<file path="src/rtl/npc_pkg.sv">
// npc_pkg: shared decode constants and encodings for the D-stage next-PC unit.
//   - MIPS opcode / funct / REGIMM rt-field constants
//   - ext_mode, cmp_mode and npc_sel encodings
//   - prediction FSM state enum
package npc_pkg;

  localparam logic [5:0] OP_SPECIAL = 6'h00;
  localparam logic [5:0] OP_REGIMM  = 6'h01;
  localparam logic [5:0] OP_J       = 6'h02;
  localparam logic [5:0] OP_JAL     = 6'h03;
  localparam logic [5:0] OP_BEQ     = 6'h04;
  localparam logic [5:0] OP_BNE     = 6'h05;
  localparam logic [5:0] OP_BLEZ    = 6'h06;
  localparam logic [5:0] OP_BGTZ    = 6'h07;
  localparam logic [5:0] OP_ADDI    = 6'h08;
  localparam logic [5:0] OP_ADDIU   = 6'h09;
  localparam logic [5:0] OP_SLTI    = 6'h0a;
  localparam logic [5:0] OP_SLTIU   = 6'h0b;
  localparam logic [5:0] OP_ANDI    = 6'h0c;
  localparam logic [5:0] OP_ORI     = 6'h0d;
  localparam logic [5:0] OP_XORI    = 6'h0e;
  localparam logic [5:0] OP_LUI     = 6'h0f;

  localparam logic [5:0] FN_JR      = 6'h08;
  localparam logic [5:0] FN_JALR    = 6'h09;

  localparam logic [4:0] RT_BLTZ    = 5'h00;
  localparam logic [4:0] RT_BGEZ    = 5'h01;
  localparam logic [4:0] RT_BLTZAL  = 5'h10;
  localparam logic [4:0] RT_BGEZAL  = 5'h11;

  localparam logic [4:0] REG_RA     = 5'd31;

  typedef enum logic [1:0] {
    EXT_NONE = 2'b00,
    EXT_ZERO = 2'b01,
    EXT_SIGN = 2'b10,
    EXT_LUI  = 2'b11
  } ext_mode_e;

  typedef enum logic [2:0] {
    CMP_NONE = 3'b000,
    CMP_BEQ  = 3'b001,
    CMP_BNE  = 3'b010,
    CMP_BGTZ = 3'b011,
    CMP_BGEZ = 3'b100,
    CMP_BLTZ = 3'b101,
    CMP_BLEZ = 3'b110
  } cmp_mode_e;

  typedef enum logic [2:0] {
    NPC_SEQ   = 3'b000,
    NPC_BR    = 3'b001,
    NPC_J     = 3'b010,
    NPC_JR    = 3'b011,
    NPC_RAS   = 3'b100,
    NPC_REDIR = 3'b101
  } npc_sel_e;

  typedef enum logic {
    ST_IDLE    = 1'b0,
    ST_PENDING = 1'b1
  } npc_state_e;

endpackage

</file>
<file path="src/rtl/npc_ras.sv">
// npc_ras: circular return-address stack.
//   push/pop/clear : update requests (clear wins, pop+push overwrites top)
//   push_data      : address pushed
//   top            : most recently pushed valid entry
//   count          : number of valid entries, saturates at DEPTH
// A push into a full stack overwrites the oldest entry (the pointer simply
// wraps); a pop on an empty stack is ignored.
module npc_ras
  #(parameter int DEPTH = 4,
    parameter int AW    = 32)
  (input  logic                       clk,
   input  logic                       reset_n,
   input  logic                       push,
   input  logic                       pop,
   input  logic                       clear,
   input  logic [AW-1:0]              push_data,
   output logic [AW-1:0]              top,
   output logic [$clog2(DEPTH):0]     count);

  localparam int PW = $clog2(DEPTH);
  localparam int CW = PW + 1;

  logic [AW-1:0] entries_q [DEPTH];
  logic [AW-1:0] entries_d [DEPTH];
  logic [PW-1:0] ptr_q, ptr_d;
  logic [CW-1:0] count_q, count_d;
  logic [PW-1:0] top_idx;
  logic          do_pop;

  // ptr_q is the next free slot; the top lives one below it.
  assign top_idx = ptr_q - 1'b1;
  assign top     = entries_q[top_idx];
  assign count   = count_q;
  assign do_pop  = pop && (count_q != '0);

  always_comb begin
    entries_d = entries_q;
    ptr_d     = ptr_q;
    count_d   = count_q;
    if (clear) begin
      for (int i = 0; i < DEPTH; i++) entries_d[i] = '0;
      ptr_d   = '0;
      count_d = '0;
    end else if (do_pop && push) begin
      entries_d[top_idx] = push_data;
    end else if (do_pop) begin
      ptr_d   = top_idx;
      count_d = count_q - 1'b1;
    end else if (push) begin
      entries_d[ptr_q] = push_data;
      ptr_d            = ptr_q + 1'b1;
      if (count_q != CW'(DEPTH)) count_d = count_q + 1'b1;
    end
  end

  always_ff @(posedge clk or negedge reset_n) begin
    if (!reset_n) begin
      for (int i = 0; i < DEPTH; i++) entries_q[i] <= '0;
      ptr_q   <= '0;
      count_q <= '0;
    end else begin
      entries_q <= entries_d;
      ptr_q     <= ptr_d;
      count_q   <= count_d;
    end
  end

endmodule

</file>
<file path="src/rtl/npc_ras_unit_d.sv">
// npc_ras_unit_d: decode-stage next-PC unit with return-address prediction.
//   Inputs : instr_d/pc_d/pc_f, forwarded rs_data/rt_data with rs_ready,
//            advance_d, E-stage resolve_valid/resolve_target.
//   Outputs: ext_mode, cmp_mode, br_taken, npc_sel, npc, stall_req,
//            mispredict (combinational); pred_pending, ras_count (registered);
//            state_dbg exposes the prediction FSM state.
// Optional: define RAS_STATS_EN to add saturating pred_cnt / mispred_cnt.
// A `jr $31` whose rs is not yet forwardable may proceed on the RAS top;
// the E stage later confirms it or forces a redirect and the RAS is emptied.
module npc_ras_unit_d
  import npc_pkg::*;
  #(parameter int RAS_DEPTH = 4,
    parameter int AW        = 32)
  (input  logic                         clk,
   input  logic                         reset_n,
   input  logic [31:0]                  instr_d,
   input  logic [AW-1:0]                pc_d,
   input  logic [AW-1:0]                pc_f,
   input  logic [31:0]                  rs_data,
   input  logic [31:0]                  rt_data,
   input  logic                         rs_ready,
   input  logic                         advance_d,
   input  logic                         resolve_valid,
   input  logic [AW-1:0]                resolve_target,
   output logic [1:0]                   ext_mode,
   output logic [2:0]                   cmp_mode,
   output logic [2:0]                   npc_sel,
   output logic [AW-1:0]                npc,
   output logic                         br_taken,
   output logic                         stall_req,
   output logic                         pred_pending,
   output logic                         mispredict,
   output logic [$clog2(RAS_DEPTH):0]   ras_count,
`ifdef RAS_STATS_EN
   output logic [15:0]                  pred_cnt,
   output logic [15:0]                  mispred_cnt,
`endif
   output npc_state_e                   state_dbg);

  logic [5:0] op, fn;
  logic [4:0] rs, rt, rd;
  assign op = instr_d[31:26];
  assign rs = instr_d[25:21];
  assign rt = instr_d[20:16];
  assign rd = instr_d[15:11];
  assign fn = instr_d[5:0];

  npc_state_e    state_q, state_d;
  logic [AW-1:0] pred_target_q, pred_target_d;
  logic [AW-1:0] ras_top;
  logic          is_jr, is_jalr, is_jreg, is_branch, cond, is_link, is_ret;
  logic          pred_allowed, predict, upd, pred_adv;
  cmp_mode_e     cmp;
  ext_mode_e     ext;
  npc_sel_e      sel;

  assign is_jr   = (op == OP_SPECIAL) && (fn == FN_JR);
  assign is_jalr = (op == OP_SPECIAL) && (fn == FN_JALR);
  assign is_jreg = is_jr || is_jalr;
  assign is_ret  = is_jreg && (rs == REG_RA);
  // Link instructions push even when the branch is not taken.
  assign is_link = (op == OP_JAL) ||
                   ((op == OP_REGIMM) && ((rt == RT_BLTZAL) || (rt == RT_BGEZAL))) ||
                   (is_jalr && (rd == REG_RA));

  always_comb begin
    cmp = CMP_NONE;
    case (op)
      OP_BEQ:  cmp = CMP_BEQ;
      OP_BNE:  cmp = CMP_BNE;
      OP_BLEZ: cmp = CMP_BLEZ;
      OP_BGTZ: cmp = CMP_BGTZ;
      OP_REGIMM: begin
        if ((rt == RT_BLTZ) || (rt == RT_BLTZAL)) cmp = CMP_BLTZ;
        if ((rt == RT_BGEZ) || (rt == RT_BGEZAL)) cmp = CMP_BGEZ;
      end
      default: cmp = CMP_NONE;
    endcase
  end

  always_comb begin
    ext = EXT_NONE;
    case (op)
      OP_ADDI, OP_ADDIU, OP_SLTI, OP_SLTIU: ext = EXT_SIGN;
      OP_ANDI, OP_ORI, OP_XORI:             ext = EXT_ZERO;
      OP_LUI:                               ext = EXT_LUI;
      default: if (op[5]) ext = EXT_SIGN;   // loads and stores
    endcase
  end

  assign is_branch = (cmp != CMP_NONE);

  always_comb begin
    cond = 1'b0;
    case (cmp)
      CMP_BEQ:  cond = (rs_data == rt_data);
      CMP_BNE:  cond = (rs_data != rt_data);
      CMP_BGTZ: cond = ($signed(rs_data) > 0);
      CMP_BGEZ: cond = !rs_data[31];
      CMP_BLTZ: cond = rs_data[31];
      CMP_BLEZ: cond = ($signed(rs_data) <= 0);
      default:  cond = 1'b0;
    endcase
  end

  assign br_taken = is_branch && cond;

  // A mispredict is only possible while a prediction is outstanding.
  assign mispredict = resolve_valid && (state_q == ST_PENDING) &&
                      (resolve_target != pred_target_q);

  // A matching resolve frees the single outstanding-prediction slot this cycle.
  assign pred_allowed = (ras_count != '0) &&
                        ((state_q == ST_IDLE) ||
                         (resolve_valid && (resolve_target == pred_target_q)));
  assign predict = is_jr && (rs == REG_RA) && !rs_ready && pred_allowed;

  always_comb begin
    sel = NPC_SEQ;
    npc = pc_f + AW'(4);
    if (mispredict) begin
      sel = NPC_REDIR;
      npc = resolve_target;
    end else if (br_taken) begin
      sel = NPC_BR;
      npc = pc_d + AW'(4) + {{(AW-18){instr_d[15]}}, instr_d[15:0], 2'b00};
    end else if ((op == OP_J) || (op == OP_JAL)) begin
      sel = NPC_J;
      npc = {pc_d[AW-1:28], instr_d[25:0], 2'b00};
    end else if (is_jreg && rs_ready) begin
      sel = NPC_JR;
      npc = AW'(rs_data);
    end else if (predict) begin
      sel = NPC_RAS;
      npc = ras_top;
    end
  end

  assign stall_req = (is_jreg && !rs_ready && !predict) || (is_branch && !rs_ready);
  assign ext_mode  = ext;
  assign cmp_mode  = cmp;
  assign npc_sel   = sel;

  // The D instruction is flushed on a mispredict, so it never updates state.
  assign upd      = advance_d && !mispredict;
  assign pred_adv = upd && (sel == NPC_RAS);

  npc_ras #(.DEPTH(RAS_DEPTH), .AW(AW)) u_ras (
    .clk       (clk),
    .reset_n   (reset_n),
    .push      (upd && is_link),
    .pop       (upd && is_ret),
    .clear     (mispredict),
    .push_data (pc_d + AW'(8)),
    .top       (ras_top),
    .count     (ras_count)
  );

  always_comb begin
    state_d       = state_q;
    pred_target_d = pred_target_q;
    if (mispredict) begin
      state_d = ST_IDLE;
    end else begin
      case (state_q)
        ST_IDLE:
          if (pred_adv) begin
            state_d       = ST_PENDING;
            pred_target_d = ras_top;
          end
        ST_PENDING:
          if (resolve_valid) begin
            state_d = ST_IDLE;
            if (pred_adv) begin
              state_d       = ST_PENDING;
              pred_target_d = ras_top;
            end
          end
        default: state_d = ST_IDLE;
      endcase
    end
  end

  always_ff @(posedge clk or negedge reset_n) begin
    if (!reset_n) begin
      state_q       <= ST_IDLE;
      pred_target_q <= '0;
    end else begin
      state_q       <= state_d;
      pred_target_q <= pred_target_d;
    end
  end

  assign pred_pending = (state_q == ST_PENDING);
  assign state_dbg    = state_q;

`ifdef RAS_STATS_EN
  logic [15:0] pred_cnt_q, pred_cnt_d, mispred_cnt_q, mispred_cnt_d;

  always_comb begin
    pred_cnt_d    = pred_cnt_q;
    mispred_cnt_d = mispred_cnt_q;
    if (pred_adv && (pred_cnt_q != 16'hffff))      pred_cnt_d    = pred_cnt_q + 16'd1;
    if (mispredict && (mispred_cnt_q != 16'hffff)) mispred_cnt_d = mispred_cnt_q + 16'd1;
  end

  always_ff @(posedge clk or negedge reset_n) begin
    if (!reset_n) begin
      pred_cnt_q    <= '0;
      mispred_cnt_q <= '0;
    end else begin
      pred_cnt_q    <= pred_cnt_d;
      mispred_cnt_q <= mispred_cnt_d;
    end
  end

  assign pred_cnt    = pred_cnt_q;
  assign mispred_cnt = mispred_cnt_q;
`endif

endmodule

</file>
<file path="config.mk">
export PLATFORM = asap7
export DESIGN_NAME = npc_ras_unit_d
export DESIGN_NICKNAME = d
export VERILOG_FILES = /design/src/rtl/npc_pkg.sv /design/src/rtl/npc_ras.sv /design/src/rtl/npc_ras_unit_d.sv
export SDC_FILE = /design/constraint.sdc
export NUM_CORES = 1
export LEC_CHECK = 0
export BUFFER_PORTS_ARGS = -buffer_cell BUFx4_ASAP7_75t_R
export CORE_ASPECT_RATIO = 2
export CORE_MARGIN = 1.5
export CORE_UTILIZATION = 55
export CORNER = TC
export DETAILED_ROUTE_END_ITERATION = 10
export PLACE_DENSITY = 0.8
export SETUP_SLACK_MARGIN = 10.0
export SYNTH_ARGS = -nofsm -noshare
export SYNTH_HDL_FRONTEND = slang
export SYNTH_SLANG_ARGS = --single-unit
</file>
<file path="constraint.sdc">
# times in ps, capacitances in fF
create_clock -name clk -period 2060 [get_ports clk]
set_input_delay 618 -clock clk [delete_from_list [all_inputs] [get_ports clk]]
set_output_delay 618 -clock clk [all_outputs]
set_load 2 [all_outputs]
</file>
==> Word-level counts from Yosys, hierarchy flattened <==
Index checks and enable logic that the tools add are counted.
{ "classes": {"eq_ne": 37, "bitwise_logic": 4, "magnitude_cmp": 6, "n_addsub": 8, "mux": 45, "n_reduce_logical": 51} }
{ "op_table": {"columns": ["op", "count"], "rows": [
  ["128-bit 2-to-1 mux", 4],
  ["32-bit 2-to-1 mux", 11],
  ["128-bit bitwise mux", 2],
  ["32-bit demux with 2-bit select", 2],
  ["32-bit by 3-bit adder with 32-bit output, second input constant", 2],
  ["32-bit binary-select mux with 2-bit select", 1],
  ["32-bit equality test", 2],
  ["32-bit inequality test", 2],
  ["32-bit case mux with 2 select lines", 1],
  ["6-bit by 4-bit equality test with 1-bit output, second input constant", 10],
  ["3-bit 2-to-1 mux", 12],
  ["32-bit adder", 1],
  ["32-bit by 4-bit adder with 32-bit output, second input constant", 1],
  ["32-bit by 1-bit > comparator with 1-bit output, second input constant", 1],
  ["32-bit by 1-bit <= comparator with 1-bit output, second input constant", 1],
  ["1-bit logical AND", 25],
  ["6-bit by 3-bit equality test with 1-bit output, second input constant", 4],
  ["5-bit equality test, second input constant", 4],
  ["3-bit case mux with 5 select lines", 1],
  ["3-bit nonzero test", 5],
  ["3-bit equality test, second input constant", 4],
  ["6-bit by 2-bit equality test with 1-bit output, second input constant", 2],
  ["2-bit 2-to-1 mux", 5],
  ["1-bit logical OR", 9],
  ["25 further kinds", 39]
]} }
{ "totals": {"output_inout_bits": 48, "register_bits": 166, "in_bits": 197, "word_cells": 159} }

==> Logic depth before layout (Yosys ltp) <==
Gate-level depths: netlist (run 1).
{ "depth": {"depth_word": 16, "mapped_depth": 14, "mapped_depth_nobuf": 12} }

==> Hierarchy <==
Synthesis (run 1) repeated with hierarchy kept, for this count alone.
{ "hier_totals": {"hier_cells": 1841, "hier_area_um2": 250.470} }
{ "by_module_without_submodules": {"columns": ["module", "seq_area_each_um2", "cells_each", "area_each_um2", "instances"], "rows": [
  ["npc_ras", 50.418, 853, 131.133, 1],
  ["npc_ras_unit_d", 12.510, 988, 119.337, 1]
]} }

==> Least setup slack after synthesis (run 1) <==
No wires, ideal clock.
{ "synth_path": {"path_type": "input to output", "from": "input instr_d[4]", "to": "output npc[16]", "required_time_ps": 1442.0, "arrival_ps": 1002.1, "slack_ps": 439.9, "n_path_buf": 3, "stages": 11, "path_cell_list": "BUFx2 > OR4x1 > OR5x1 > OR4x1 > AO21x1 > BUFx2 > BUFx2 > AND2x2 > OR3x1 > AO32x1 > OA21x2"} }
{ "synth_via": {"elab_chain_cells": 10} }
{ "synth_lines": {"columns": ["element", "line_no", "source"], "rows": [
  ["from (decl)", "npc_ras_unit_d.sv:16", "input logic [31:0] instr_d,"],
  ["branches (longest 8 deep; another with 32-bit adder)", null, null],
  ["32-bit 2-to-1 mux (*)", "npc_ras_unit_d.sv:124", "end else if (br_taken) begin"],
  ["32-bit 2-to-1 mux (*)", "npc_ras_unit_d.sv:121", "if (mispredict) begin"],
  ["to (decl)", "npc_ras_unit_d.sv:28", "output logic [AW-1:0] npc,"]
]} }
Mark *: on every way between the ends.

==> Final worst setup path (run 1) <==
{ "layout_path": {"from": "input resolve_target[6]", "to": "output npc[31]"} }
{ "layout_via": {"elab_chain_cells": 10} }
{ "layout_lines": {"columns": ["element", "line_no", "source"], "rows": [
  ["from (decl)", "npc_ras_unit_d.sv:24", "input logic [AW-1:0] resolve_target,"],
  ["32-bit equality test", "npc_ras_unit_d.sv:115", "(resolve_valid && (resolve_target == pred_target_q)));"],
  ["1-bit logical AND", "npc_ras_unit_d.sv:115", null],
  ["1-bit logical OR", "npc_ras_unit_d.sv:114", "((state_q == ST_IDLE) ||"],
  ["1-bit logical AND", "npc_ras_unit_d.sv:113", "assign pred_allowed = (ras_count != '0) &&"],
  ["1-bit logical AND", "npc_ras_unit_d.sv:116", "assign predict = is_jr && (rs == REG_RA) && !rs_ready && pred_allowed;"],
  ["32-bit 2-to-1 mux", "npc_ras_unit_d.sv:133", "end else if (predict) begin"],
  ["32-bit 2-to-1 mux", "npc_ras_unit_d.sv:130", "end else if (is_jreg && rs_ready) begin"],
  ["32-bit 2-to-1 mux", "npc_ras_unit_d.sv:127", "end else if ((op == OP_J) || (op == OP_JAL)) begin"],
  ["32-bit 2-to-1 mux", "npc_ras_unit_d.sv:124", null],
  ["32-bit 2-to-1 mux (*)", "npc_ras_unit_d.sv:121", null]
]} }
Every way passes the cells marked *; elsewhere a longest branch is shown, timed or not.

==> metrics.yaml, run 1 <==
run_status:
  status: "finished, violations left"
  violations: "max-slew violations"
cts:
  cts_buffers: 17
  cts-root-buf: "BUFx8"
  cts_max_path_buffers: 2
  post_cts_resized: 0
  clk_latency_ps: 80
  path_clk_slew_ps: 13
  htreeDepth: 4
  postCtsSetupBuffers: 0
  cts_hold_buf: 0
  clkSinkCount: 166
  cts_tree: "done"
die:
  rows: 105
  core_um2: 403
  fp.dieH_um: 31.5
  start_util_pct: 55.4
  ios: 245
  fp.dieW_um: 17.2
  die-area_um2: 543
critical_path:
  r2r-start: "pred_target_q[11]"
  crit_path_max_fanout: 37
  cp-end-kind: "output port"
  required_ps: 1442
  reg2reg_depth: 10
  start_kind: "primary input"
  r2r-end: "u_ras.entries_q[23]"
  crit_path_end: "npc[31]"
  arrival_ps: 1161
  regToRegSetupSlack_ps: 1310
  crit_type: "primary input to output port"
  startpoint: "resolve_target[6]"
timing:
  rsz0062_at_grt: "false"
  fin_ws_ps: 281
  slew_headroom_pct: -10.0
  finalHoldViolCount: 0
  holdWs_ps: 55.3
  layout_min_cycle_time_ps: 1779
  skew_ps: 7.48
  tns_ps: 0
  drv_slew: 42
  setup_violations: 0
  fmax_mhz: 562
  fin_crit_sh_pct: 86.3
  tightest_slew_ps: 352
place:
  io_buffers: 244
  dp_slack_ps: 298
  hpwl_mm: 5.57
  dpl_cell_area_um2: 253
  gp_congestion: 0.742
  placed_cells: 2158
cells_and_area:
  final_area_um2: 260
  syn_to_final_growth_pct: 16.5
  nets: 2166
  n_antenna_cell: 0
  fin_cells: 2190
  drive_gt1_share_pct: 41.2
  final_core_util_pct: 64.5
power:
  combPwrFrac_pct: 41.5
  vdd_drop_max_uv: 783
  switching_share_pct: 35.2
  p_sw_uw: 135
  p_clk_share_pct: 27.6
  pwr-share-seq_pct: 30.9
  power.total_uw: 384
  leakagePower_nw: 202
  cellPowerDensity_nw_per_um2: 1480
  internal_power_uw: 248
logic_synthesis:
  synth_top_flop_cell: "DFFASRHQNx1"
  async_flop_share_pct: 100
  yosysSeqAreaShare_pct: 28.2
  syn_area_um2: 223
  ys_ff_latch: 166
  synthCells: 1651
  ys_warn_count: 1
  synth_cell_types: 47
  avgSynthCellArea_um2: 0.135
flow_run:
  maxCapViolations: 0
grt:
  grt_pass1_vias: 16789
  grt_overflow: 0
  grt_first_pass_wirelength_mm: 10.1
  grt_max_degree: 114
  grt_usage_pct: 15.1
drt:
  ant_nets: 0
  first_pass_iters: 4
  totalWireLength_mm: 7.01
  num_vias: 18754
  drt-initial-drc-count: 453
  vias_per_cell: 8.56
  wl_per_cell_um: 3.20
  drc: 0
hold_path:
  hp-class: "flop to flop"
  hp-start: "u_ras.entries_q[108]"
how the worst min path moves through the flow:
| stage | to | slack, ps | depth (start not counted) |
|---|---|---|---|
| 2_1_floorplan | u_ras.entries_q[108] | 53 | 1 |
| 3_5_place_dp | u_ras.entries_q[108] | 56 | 1 |
| 6_report | u_ras.entries_q[108] | 55 | 1 |
| 3_3_place_gp | u_ras.entries_q[108] | 55 | 1 |
| 5_1_grt | u_ras.entries_q[114] | 57 | 1 |
| 4_1_cts | u_ras.entries_q[108] | 55 | 1 |
cell usage after synthesis (all sizes together), types with 17 or more instances:
cell       count  area share (%)
AND2          96             3.8
AND3          61             2.4
AND4          39             1.8
AO21         113             4.4
AO221         17             1.1
AO32          31             1.6
BUF          121             4.2
DFFASRHQN    166              28
INV           87             1.7
NAND2        143             5.6
NOR2          48             1.9
OA21          64             2.9
OA211         73             3.8
OAI21         39             2.0
OAI22        106             6.9
OR2           71             2.8
OR3           37             1.5
OR4           36             1.6
XNOR2        118             8.6
XOR2          67             4.8
placed cells by master (no fill, tap or decap), types with 5 or more instances in the layout:
cell type	netlist	layout
DFFASRHQNx1	166	166
AO22x1	9	9
NOR2x1	48	48
NAND2x1	142	142
AND4x1	39	39
XOR2x2	67	67
OA21x2	64	64
BUFx4	0	244
BUFx16f	0	16
OAI22x1	106	106
MAJx2	7	7
AND2x2	96	96
OR2x2	71	71
OA22x2	11	11
BUFx3	5	6
OAI21x1	39	39
AND5x1	14	14
OA211x2	73	73
AO221x1	17	17
OA31x2	14	14
TIEHIx1	1	166
OR3x1	37	37
AND3x1	61	61
AO32x1	31	31
OR5x1	14	14
OR4x1	36	36
INVx1	86	85
AO31x2	5	5
AOI21x1	10	10
XNOR2x2	106	106
AO21x1	113	113
XNOR2x1	12	12
NAND3x1	5	5
cells by family (layout without fill, tap and decap cells):
| group | count (synthesis) | count (layout) | synth area share, % |
|---|---|---|---|
| simple gates | 566 | 566 | 23.3 |
| flops | 166 | 166 | 28.2 |
| buf+inv | 208 | 372 | 5.91 |
| xor+xnor | 185 | 185 | 13.4 |
| other cells | 1 | 166 | 0.0196 |
| compound gates | 516 | 516 | 28.6 |
| fa+ha+maj | 9 | 9 | 0.595 |
worst max-delay path: stages:
cell and delay, ps:
BUFx4 24, XNOR2x1 27, OR4x1 40, OR5x1 46, OR4x1 76, NAND2x2 66
INVx3 65, AO21x1 71, OR3x1 50, OA221x2 30, BUFx4 28
per-layer routing:
layer  track usage, %  wire (µm)  part of all wire (%)
M2               30.0       1970                    28
M4               3.70        946                    13
M3               32.3       3590                    51
M7              0.726         39                  0.56
M6             0.0344          6                 0.086
M5               6.75        463                   6.6
cell type report:
class                           count  area, µm²
Multi-Input combinational cell   1276        147
Fill cell                        2152        143
Sequential cell                   166       62.9
Timing Repair Buffer              253       25.9
Tie cell                          166       7.26
Clock buffer                       23       6.21
Tap cell                          210       6.12
Inverter                           87       3.85
Clock inverter                      9      0.802
sequential cells by signal (all words and copies together) (netlist names):
| signal | cells |
|---|---|
| u_ras.entries_q | 128 |
| pred_pending | 1 |
| u_ras.ptr_q | 2 |
| u_ras.count | 3 |
| pred_target_q | 32 |
power groups by stage:
stage	registers, mW	logic, mW	clock network (mW)
2_1_floorplan	0.119	0.122	0
3_3_place_gp	0.119	0.156	0
3_5_place_dp	0.120	0.157	0
4_1_cts	0.118	0.157	0.107
5_1_grt	0.119	0.164	0.109
6_report	0.119	0.159	0.106
Power figures use the tool's default switching activity.
==> run 2, diff against run 1 <==
- CORE_ASPECT_RATIO: 2 -> 1.5
- CTS_BUF_LIST: default -> BUFx4_ASAP7_75t_R
==> metrics.yaml, run 2 (synthesis results as in run 1) <==
run_status:
  status: "complete, no violations"
grt:
  grt_pass1_vias: 16497  # -1.7%
  grt_usage_pct: 15.1  # +0.024 points
  grt_overflow: 0  # unchanged
  grt_max_degree: 122  # +7.0%
  grt_first_pass_wirelength_mm: 10.1  # -0.56%
drt:
  vias_per_cell: 8.63  # +0.74%
  m3_wirelength_mm: 3.51  # -2.0%
  wl_m4_um: 968  # +2.3%
  num_vias: 18625  # -0.69%
  drt-initial-drc-count: 729  # +61%
  wl_m2_mm: 1.97  # about the same
  totalWireLength_mm: 6.94  # -0.98%
  ant_nets: 0  # unchanged
  wl_per_cell_um: 3.21  # +0.44%
  first_pass_iters: 4  # unchanged
  drc: 0  # unchanged
cts:
  clkSinkCount: 166  # unchanged
  post_cts_resized: 0  # unchanged
  cts_buffers: 17  # unchanged
  postCtsSetupBuffers: 0  # unchanged
  htreeDepth: 4  # unchanged
  cts_max_path_buffers: 2  # unchanged
  cts_tree: "done"
  path_clk_slew_ps: 29  # +15 ps
  cts_hold_buf: 0  # unchanged
  clk_latency_ps: 83  # +3 ps
  cts-root-buf: "BUFx4"
power:
  vdd_drop_max_uv: 565  # -28%
  leakagePower_nw: 195  # -3.5%
  cellPowerDensity_nw_per_um2: 1310  # -11%
critical_path:
  crit_path_end: "npc[25]"
  critPathBufInv: 3  # unchanged
  slowest_stage: "NAND2x2"
  reg2reg_depth: 10  # unchanged
  cp-end-kind: "output port"
  cp_cell_sequence: "BUFx4, AO22x1, OR5x1, OR5x1, OR4x1, NAND2x2, INVx3, NOR2x1, OA211x2, OA22x2, OA222x2, BUFx4"
  crit_path_max_fanout: 40  # +8.1%
  startpoint: "resolve_target[22]"
  regToRegSetupSlack_ps: 1273  # -37 ps
  critPathTopFamily: "simple AND/OR/NAND/NOR gates"
  start_kind: "primary input"
  required_ps: 1442  # about the same
  critPathMaxStageDelay_ps: 92  # +16 ps
  worst-path-stages: 12  # +1
  r2r-end: "u_ras.entries_q[30]"
  r2r-start: "pred_target_q[11]"
  crit_type: "primary input to output port"
  arrival_ps: 1203  # +43 ps
die:
  fp.dieH_um: 27.7  # -12%
  rows: 90  # -14%
  ios: 245  # unchanged
  die-area_um2: 538  # -0.89%
  core_um2: 399  # -0.92%
  fp.dieW_um: 19.4  # +13%
  start_util_pct: 55.9  # +0.52 points
timing:
  drv_slew: 0  # -100%
  rsz0062_at_grt: "false"
  fmax_mhz: 549  # -2.3%
  slew_headroom_pct: 11.2  # +21 points
  holdWs_ps: 54.3  # -1.08 ps
  fin_crit_sh_pct: 88.4  # +2.1 points
  tns_ps: 0  # unchanged
  finalHoldViolCount: 0  # unchanged
  layout_min_cycle_time_ps: 1821  # +42.5 ps
  tightest_slew_ps: 284  # -67.7 ps
  setup_violations: 0  # unchanged
  skew_ps: 7.13  # -0.351 ps
cells_and_area:
  largest_reg_flops: 128  # unchanged
  final_area_um2: 256  # -1.5%
  n_antenna_cell: 0  # unchanged
  final_common_cell: "BUFx4"
  drive_gt1_share_pct: 41.2  # about the same
  multiInputGateArea_um2: 147  # unchanged
  nets: 2166  # unchanged
  regMostFlops: "u_ras.entries_q"
  fin_cells: 2159  # -1.4%
  fillers: 2154  # +0.093%
  syn_to_final_growth_pct: 14.8
  final_cell_mix: "BUFx4 (261), DFFASRHQNx1 (166), TIEHIx1 (166)"
  regArea_um2: 62.9  # unchanged
hold_path:
  hp-class: "flop to flop"
place:
  io_buffers: 244  # unchanged
  placed_cells: 2128  # -1.4%
  dpl_cell_area_um2: 252  # -0.37%
  gp_congestion: 0.683  # -8.0%
  hpwl_mm: 5.54  # -0.57%
flow_run:
  maxCapViolations: 0  # unchanged
run 2: final cells by class:
class	count	share of cell area, %
inverters	87	1.50
repair buffers	253	10.1
well taps	180	2.05
multi-input cells	1276	57.4
clock inverters	14	0.906
tie cells	166	2.84
clock buffers	17	0.678
flip-flops and latches	166	24.6
run 2: layer usage:
metal	up-vias	GRT usage, %	share of wire [%]
M7	-	0	0
M6	0	0	0.058
M5	4	6.69	7.0
M4	281	4.06	14
M3	1863	31.9	51
M2	10058	30.9	28
M1	6419	-	-
run 2: power breakdown:
group | switching [mW] | internal (mW) | total, mW | leakage, nW
Combinational | 0.0827 | 0.0776 | 0.161 | 160
Sequential | 0.0129 | 0.104 | 0.117 | 31.2
Clock | 0.0386 | 0.0191 | 0.0578 | 3.87
run 2: worst min path at each step:
stage,start,endpoint,slack (ps),cells after the start
2_1_floorplan,u_ras.entries_q[108],u_ras.entries_q[108],53,1
6_report,u_ras.entries_q[108],u_ras.entries_q[108],54,1
5_1_grt,u_ras.entries_q[106],u_ras.entries_q[106],55,1
3_3_place_gp,u_ras.entries_q[114],u_ras.entries_q[114],55,1
4_1_cts,u_ras.entries_q[108],u_ras.entries_q[108],54,1
3_5_place_dp,u_ras.entries_q[108],u_ras.entries_q[108],56,1
run 2: worst register-to-register path: stages, from the launching register on:
cell,delay (ps)
DFFASRHQNx1,82
AO22x1,37
OR5x1,46
OR5x1,43
OR4x1,69
NAND2x2,93
INVx3,91
OR5x1,81
AO21x1,86
OR2x2,99
OAI22x1,37
run 2: stage by stage:
stage | utilization, % | total power, mW | worst slack [ps]
2_1_floorplan | - | 0.241 | 440
3_3_place_gp | 63.2 | 0.276 | 261
3_5_place_dp | 63.2 | 0.278 | 260
4_1_cts | 64.2 | 0.334 | 260
5_1_grt | 64.2 | 0.345 | 232
6_report | 64.2 | 0.336 | 239
==> run 3, diff against run 2 <==
- CORE_UTILIZATION: 55 -> 50
- PLACE_DENSITY: 0.8 -> 0.74
==> metrics.yaml, run 3 (synthesis results as in run 1) <==
run_status:
  status: "complete, no violations"
grt:
  grt_pass1_vias: 16333  # -0.99%
  grt_max_degree: 106  # -13%
  grt_usage_pct: 14.1  # -0.99 points
  grt_first_pass_wirelength_mm: 10.1  # +0.42%
  grt_overflow: 0  # unchanged
timing:
  fin_crit_sh_pct: 88.1  # -0.32 points
  slew_headroom_pct: 24.0  # +13 points
  setup_violations: 0  # unchanged
  finalHoldViolCount: 0  # unchanged
  rsz0062_at_grt: "false"
  holdWs_ps: 54.5  # +0.228 ps
  layout_min_cycle_time_ps: 1814  # -6.68 ps
  fmax_mhz: 551  # +0.37%
  drv_slew: 0  # unchanged
  tns_ps: 0  # unchanged
  skew_ps: 6.77  # -0.356 ps
  tightest_slew_ps: 243  # -40.9 ps
die:
  die-area_um2: 584  # +8.7%
  rows: 95  # +5.6%
  fp.dieH_um: 28.9  # +4.3%
  fp.dieW_um: 20.2  # +4.1%
  core_um2: 442  # +11%
  start_util_pct: 50.5  # -5.4 points
  ios: 245  # unchanged
cells_and_area:
  fillers: 2381  # +11%
  largest_reg_flops: 128  # unchanged
  final_common_cell: "BUFx4"
  drive_gt1_share_pct: 41.3  # +0.12 points
  n_antenna_cell: 0  # unchanged
  nets: 2169  # +0.14%
  syn_to_final_growth_pct: 14.8  # about the same
  final_cell_mix: "BUFx4 (261), DFFASRHQNx1 (166), TIEHIx1 (166)"
  regMostFlops: "u_ras.entries_q"
critical_path:
  arrival_ps: 1196  # -7 ps
  crit_type: "primary input to output port"
  cp-end-kind: "output port"
  start_kind: "primary input"
  required_ps: 1442  # about the same
  reg2reg_depth: 10  # unchanged
  crit_path_max_fanout: 37  # -7.5%
cts:
  cts_hold_buf: 0  # unchanged
  cts_buffers: 17  # unchanged
  htreeDepth: 4  # unchanged
  cts_max_path_buffers: 2  # unchanged
  post_cts_resized: 0  # unchanged
  clkSinkCount: 166  # unchanged
  cts_tree: "done"
  postCtsSetupBuffers: 0  # unchanged
  path_clk_slew_ps: 28  # about the same
  clk_latency_ps: 81  # about the same
  cts-root-buf: "BUFx4"
flow_run:
  maxCapViolations: 0  # unchanged
drt:
  first_pass_iters: 4  # unchanged
  drc: 0  # unchanged
  ant_nets: 0  # unchanged
  totalWireLength_mm: 7.05  # +1.5%
  wl_per_cell_um: 3.24  # +0.89%
  drt-initial-drc-count: 480  # -34%
  num_vias: 18747  # +0.66%
  vias_per_cell: 8.63  # about the same
power:
  switching_share_pct: 39.8  # -0.23 points
  pwr-share-seq_pct: 35.1  # about the same
  internal_power_uw: 201  # -0.16%
  vdd_drop_max_uv: 551  # -2.5%
  cellPowerDensity_nw_per_um2: 1300  # -0.50%
  p_clk_share_pct: 17.1  # about the same
  combPwrFrac_pct: 47.8  # about the same
  leakagePower_nw: 196  # +0.23%
  power.total_uw: 334  # -0.54%
  p_sw_uw: 133  # -1.1%
place:
  hpwl_mm: 5.51  # -0.57%
  gp_congestion: 0.684  # +0.18%
  io_buffers: 244  # unchanged
hold_path:
  hp-class: "flop to flop"
  hold_depth: 1  # unchanged
[run 3: cell types whose count changed in the layout (fill, tap and decap cells not counted)]
cell,delta
CKINVDCx5p33,-1
CKINVDCx6p67,-2
BUFx6f,-1
INVx5,+2
INVx2,-1
INVx4,+1
INVx3,+1
BUFx3,+4
INVx6,+1
[run 3: routing by layer]
layer / track usage [%] / routed length (µm) / part of all wire (%)
M5: 5.85 / 439 / 6.2
M3: 28.7 / 3410 / 48
M7: 0.0192 / 1 / 0.014
M6: 0 / 3 / 0.043
M4: 4.19 / 1020 / 14
M2: 30.2 / 2170 / 31
[run 3: critical path, stage by stage]
cell and delay, ps:
BUFx4 25, XNOR2x1 25, OR4x1 44, OR5x1 49
OR4x1 69, NAND2x2 76, INVx3 82, NOR2x1 54
OA211x2 40, OA22x2 22, OA222x2 38, BUFx4 29
[run 3: through the flow]
step                      cell area [µm²]  std cells  util [%]  worst slack (ps)
after floorplan                       230       1816         -               440
after global placement                252       2141      57.1               268
after detailed placement              252       2141      57.1               266
after CTS                             256       2173      57.9               264
after global routing                  256       2173      57.9               237
final                                 256       2173      57.9               246
[run 3: power groups by stage]
stage	sequential, mW	clock [mW]	combinational [mW]
floorplan	0.119	0	0.122
global placement	0.119	0	0.157
detailed placement	0.120	0	0.158
CTS	0.117	0.0576	0.158
global route	0.118	0.0604	0.165
finish	0.117	0.0572	0.159
[run 3: layout make-up]
class	instances	area [µm²]	share of cell area [%]
Multi-Input combinational cell	1276	147	57.4
Sequential cell	166	62.9	24.6
Timing Repair Buffer	256	26.0	10.2
Tie cell	166	7.26	2.84
Tap cell	190	5.54	2.17
Inverter	87	3.85	1.50
Clock buffer	17	1.74	0.678
Clock inverter	15	1.72	0.672
[run 3: final timing paths]
kind | start | slack [ps] | to
max | resolve_target[6] | 246 | npc[25]
min | u_ras.entries_q[116] | 54 | u_ras.entries_q[116]
max reg2reg | pred_target_q[6] | 1288 | u_ras.entries_q[28]
min reg2reg | u_ras.entries_q[116] | 54 | u_ras.entries_q[116]
max in group asynchronous | reset_n | 1336 | u_ras.entries_q[91]
min in group asynchronous | reset_n | 550 | u_ras.entries_q[101]
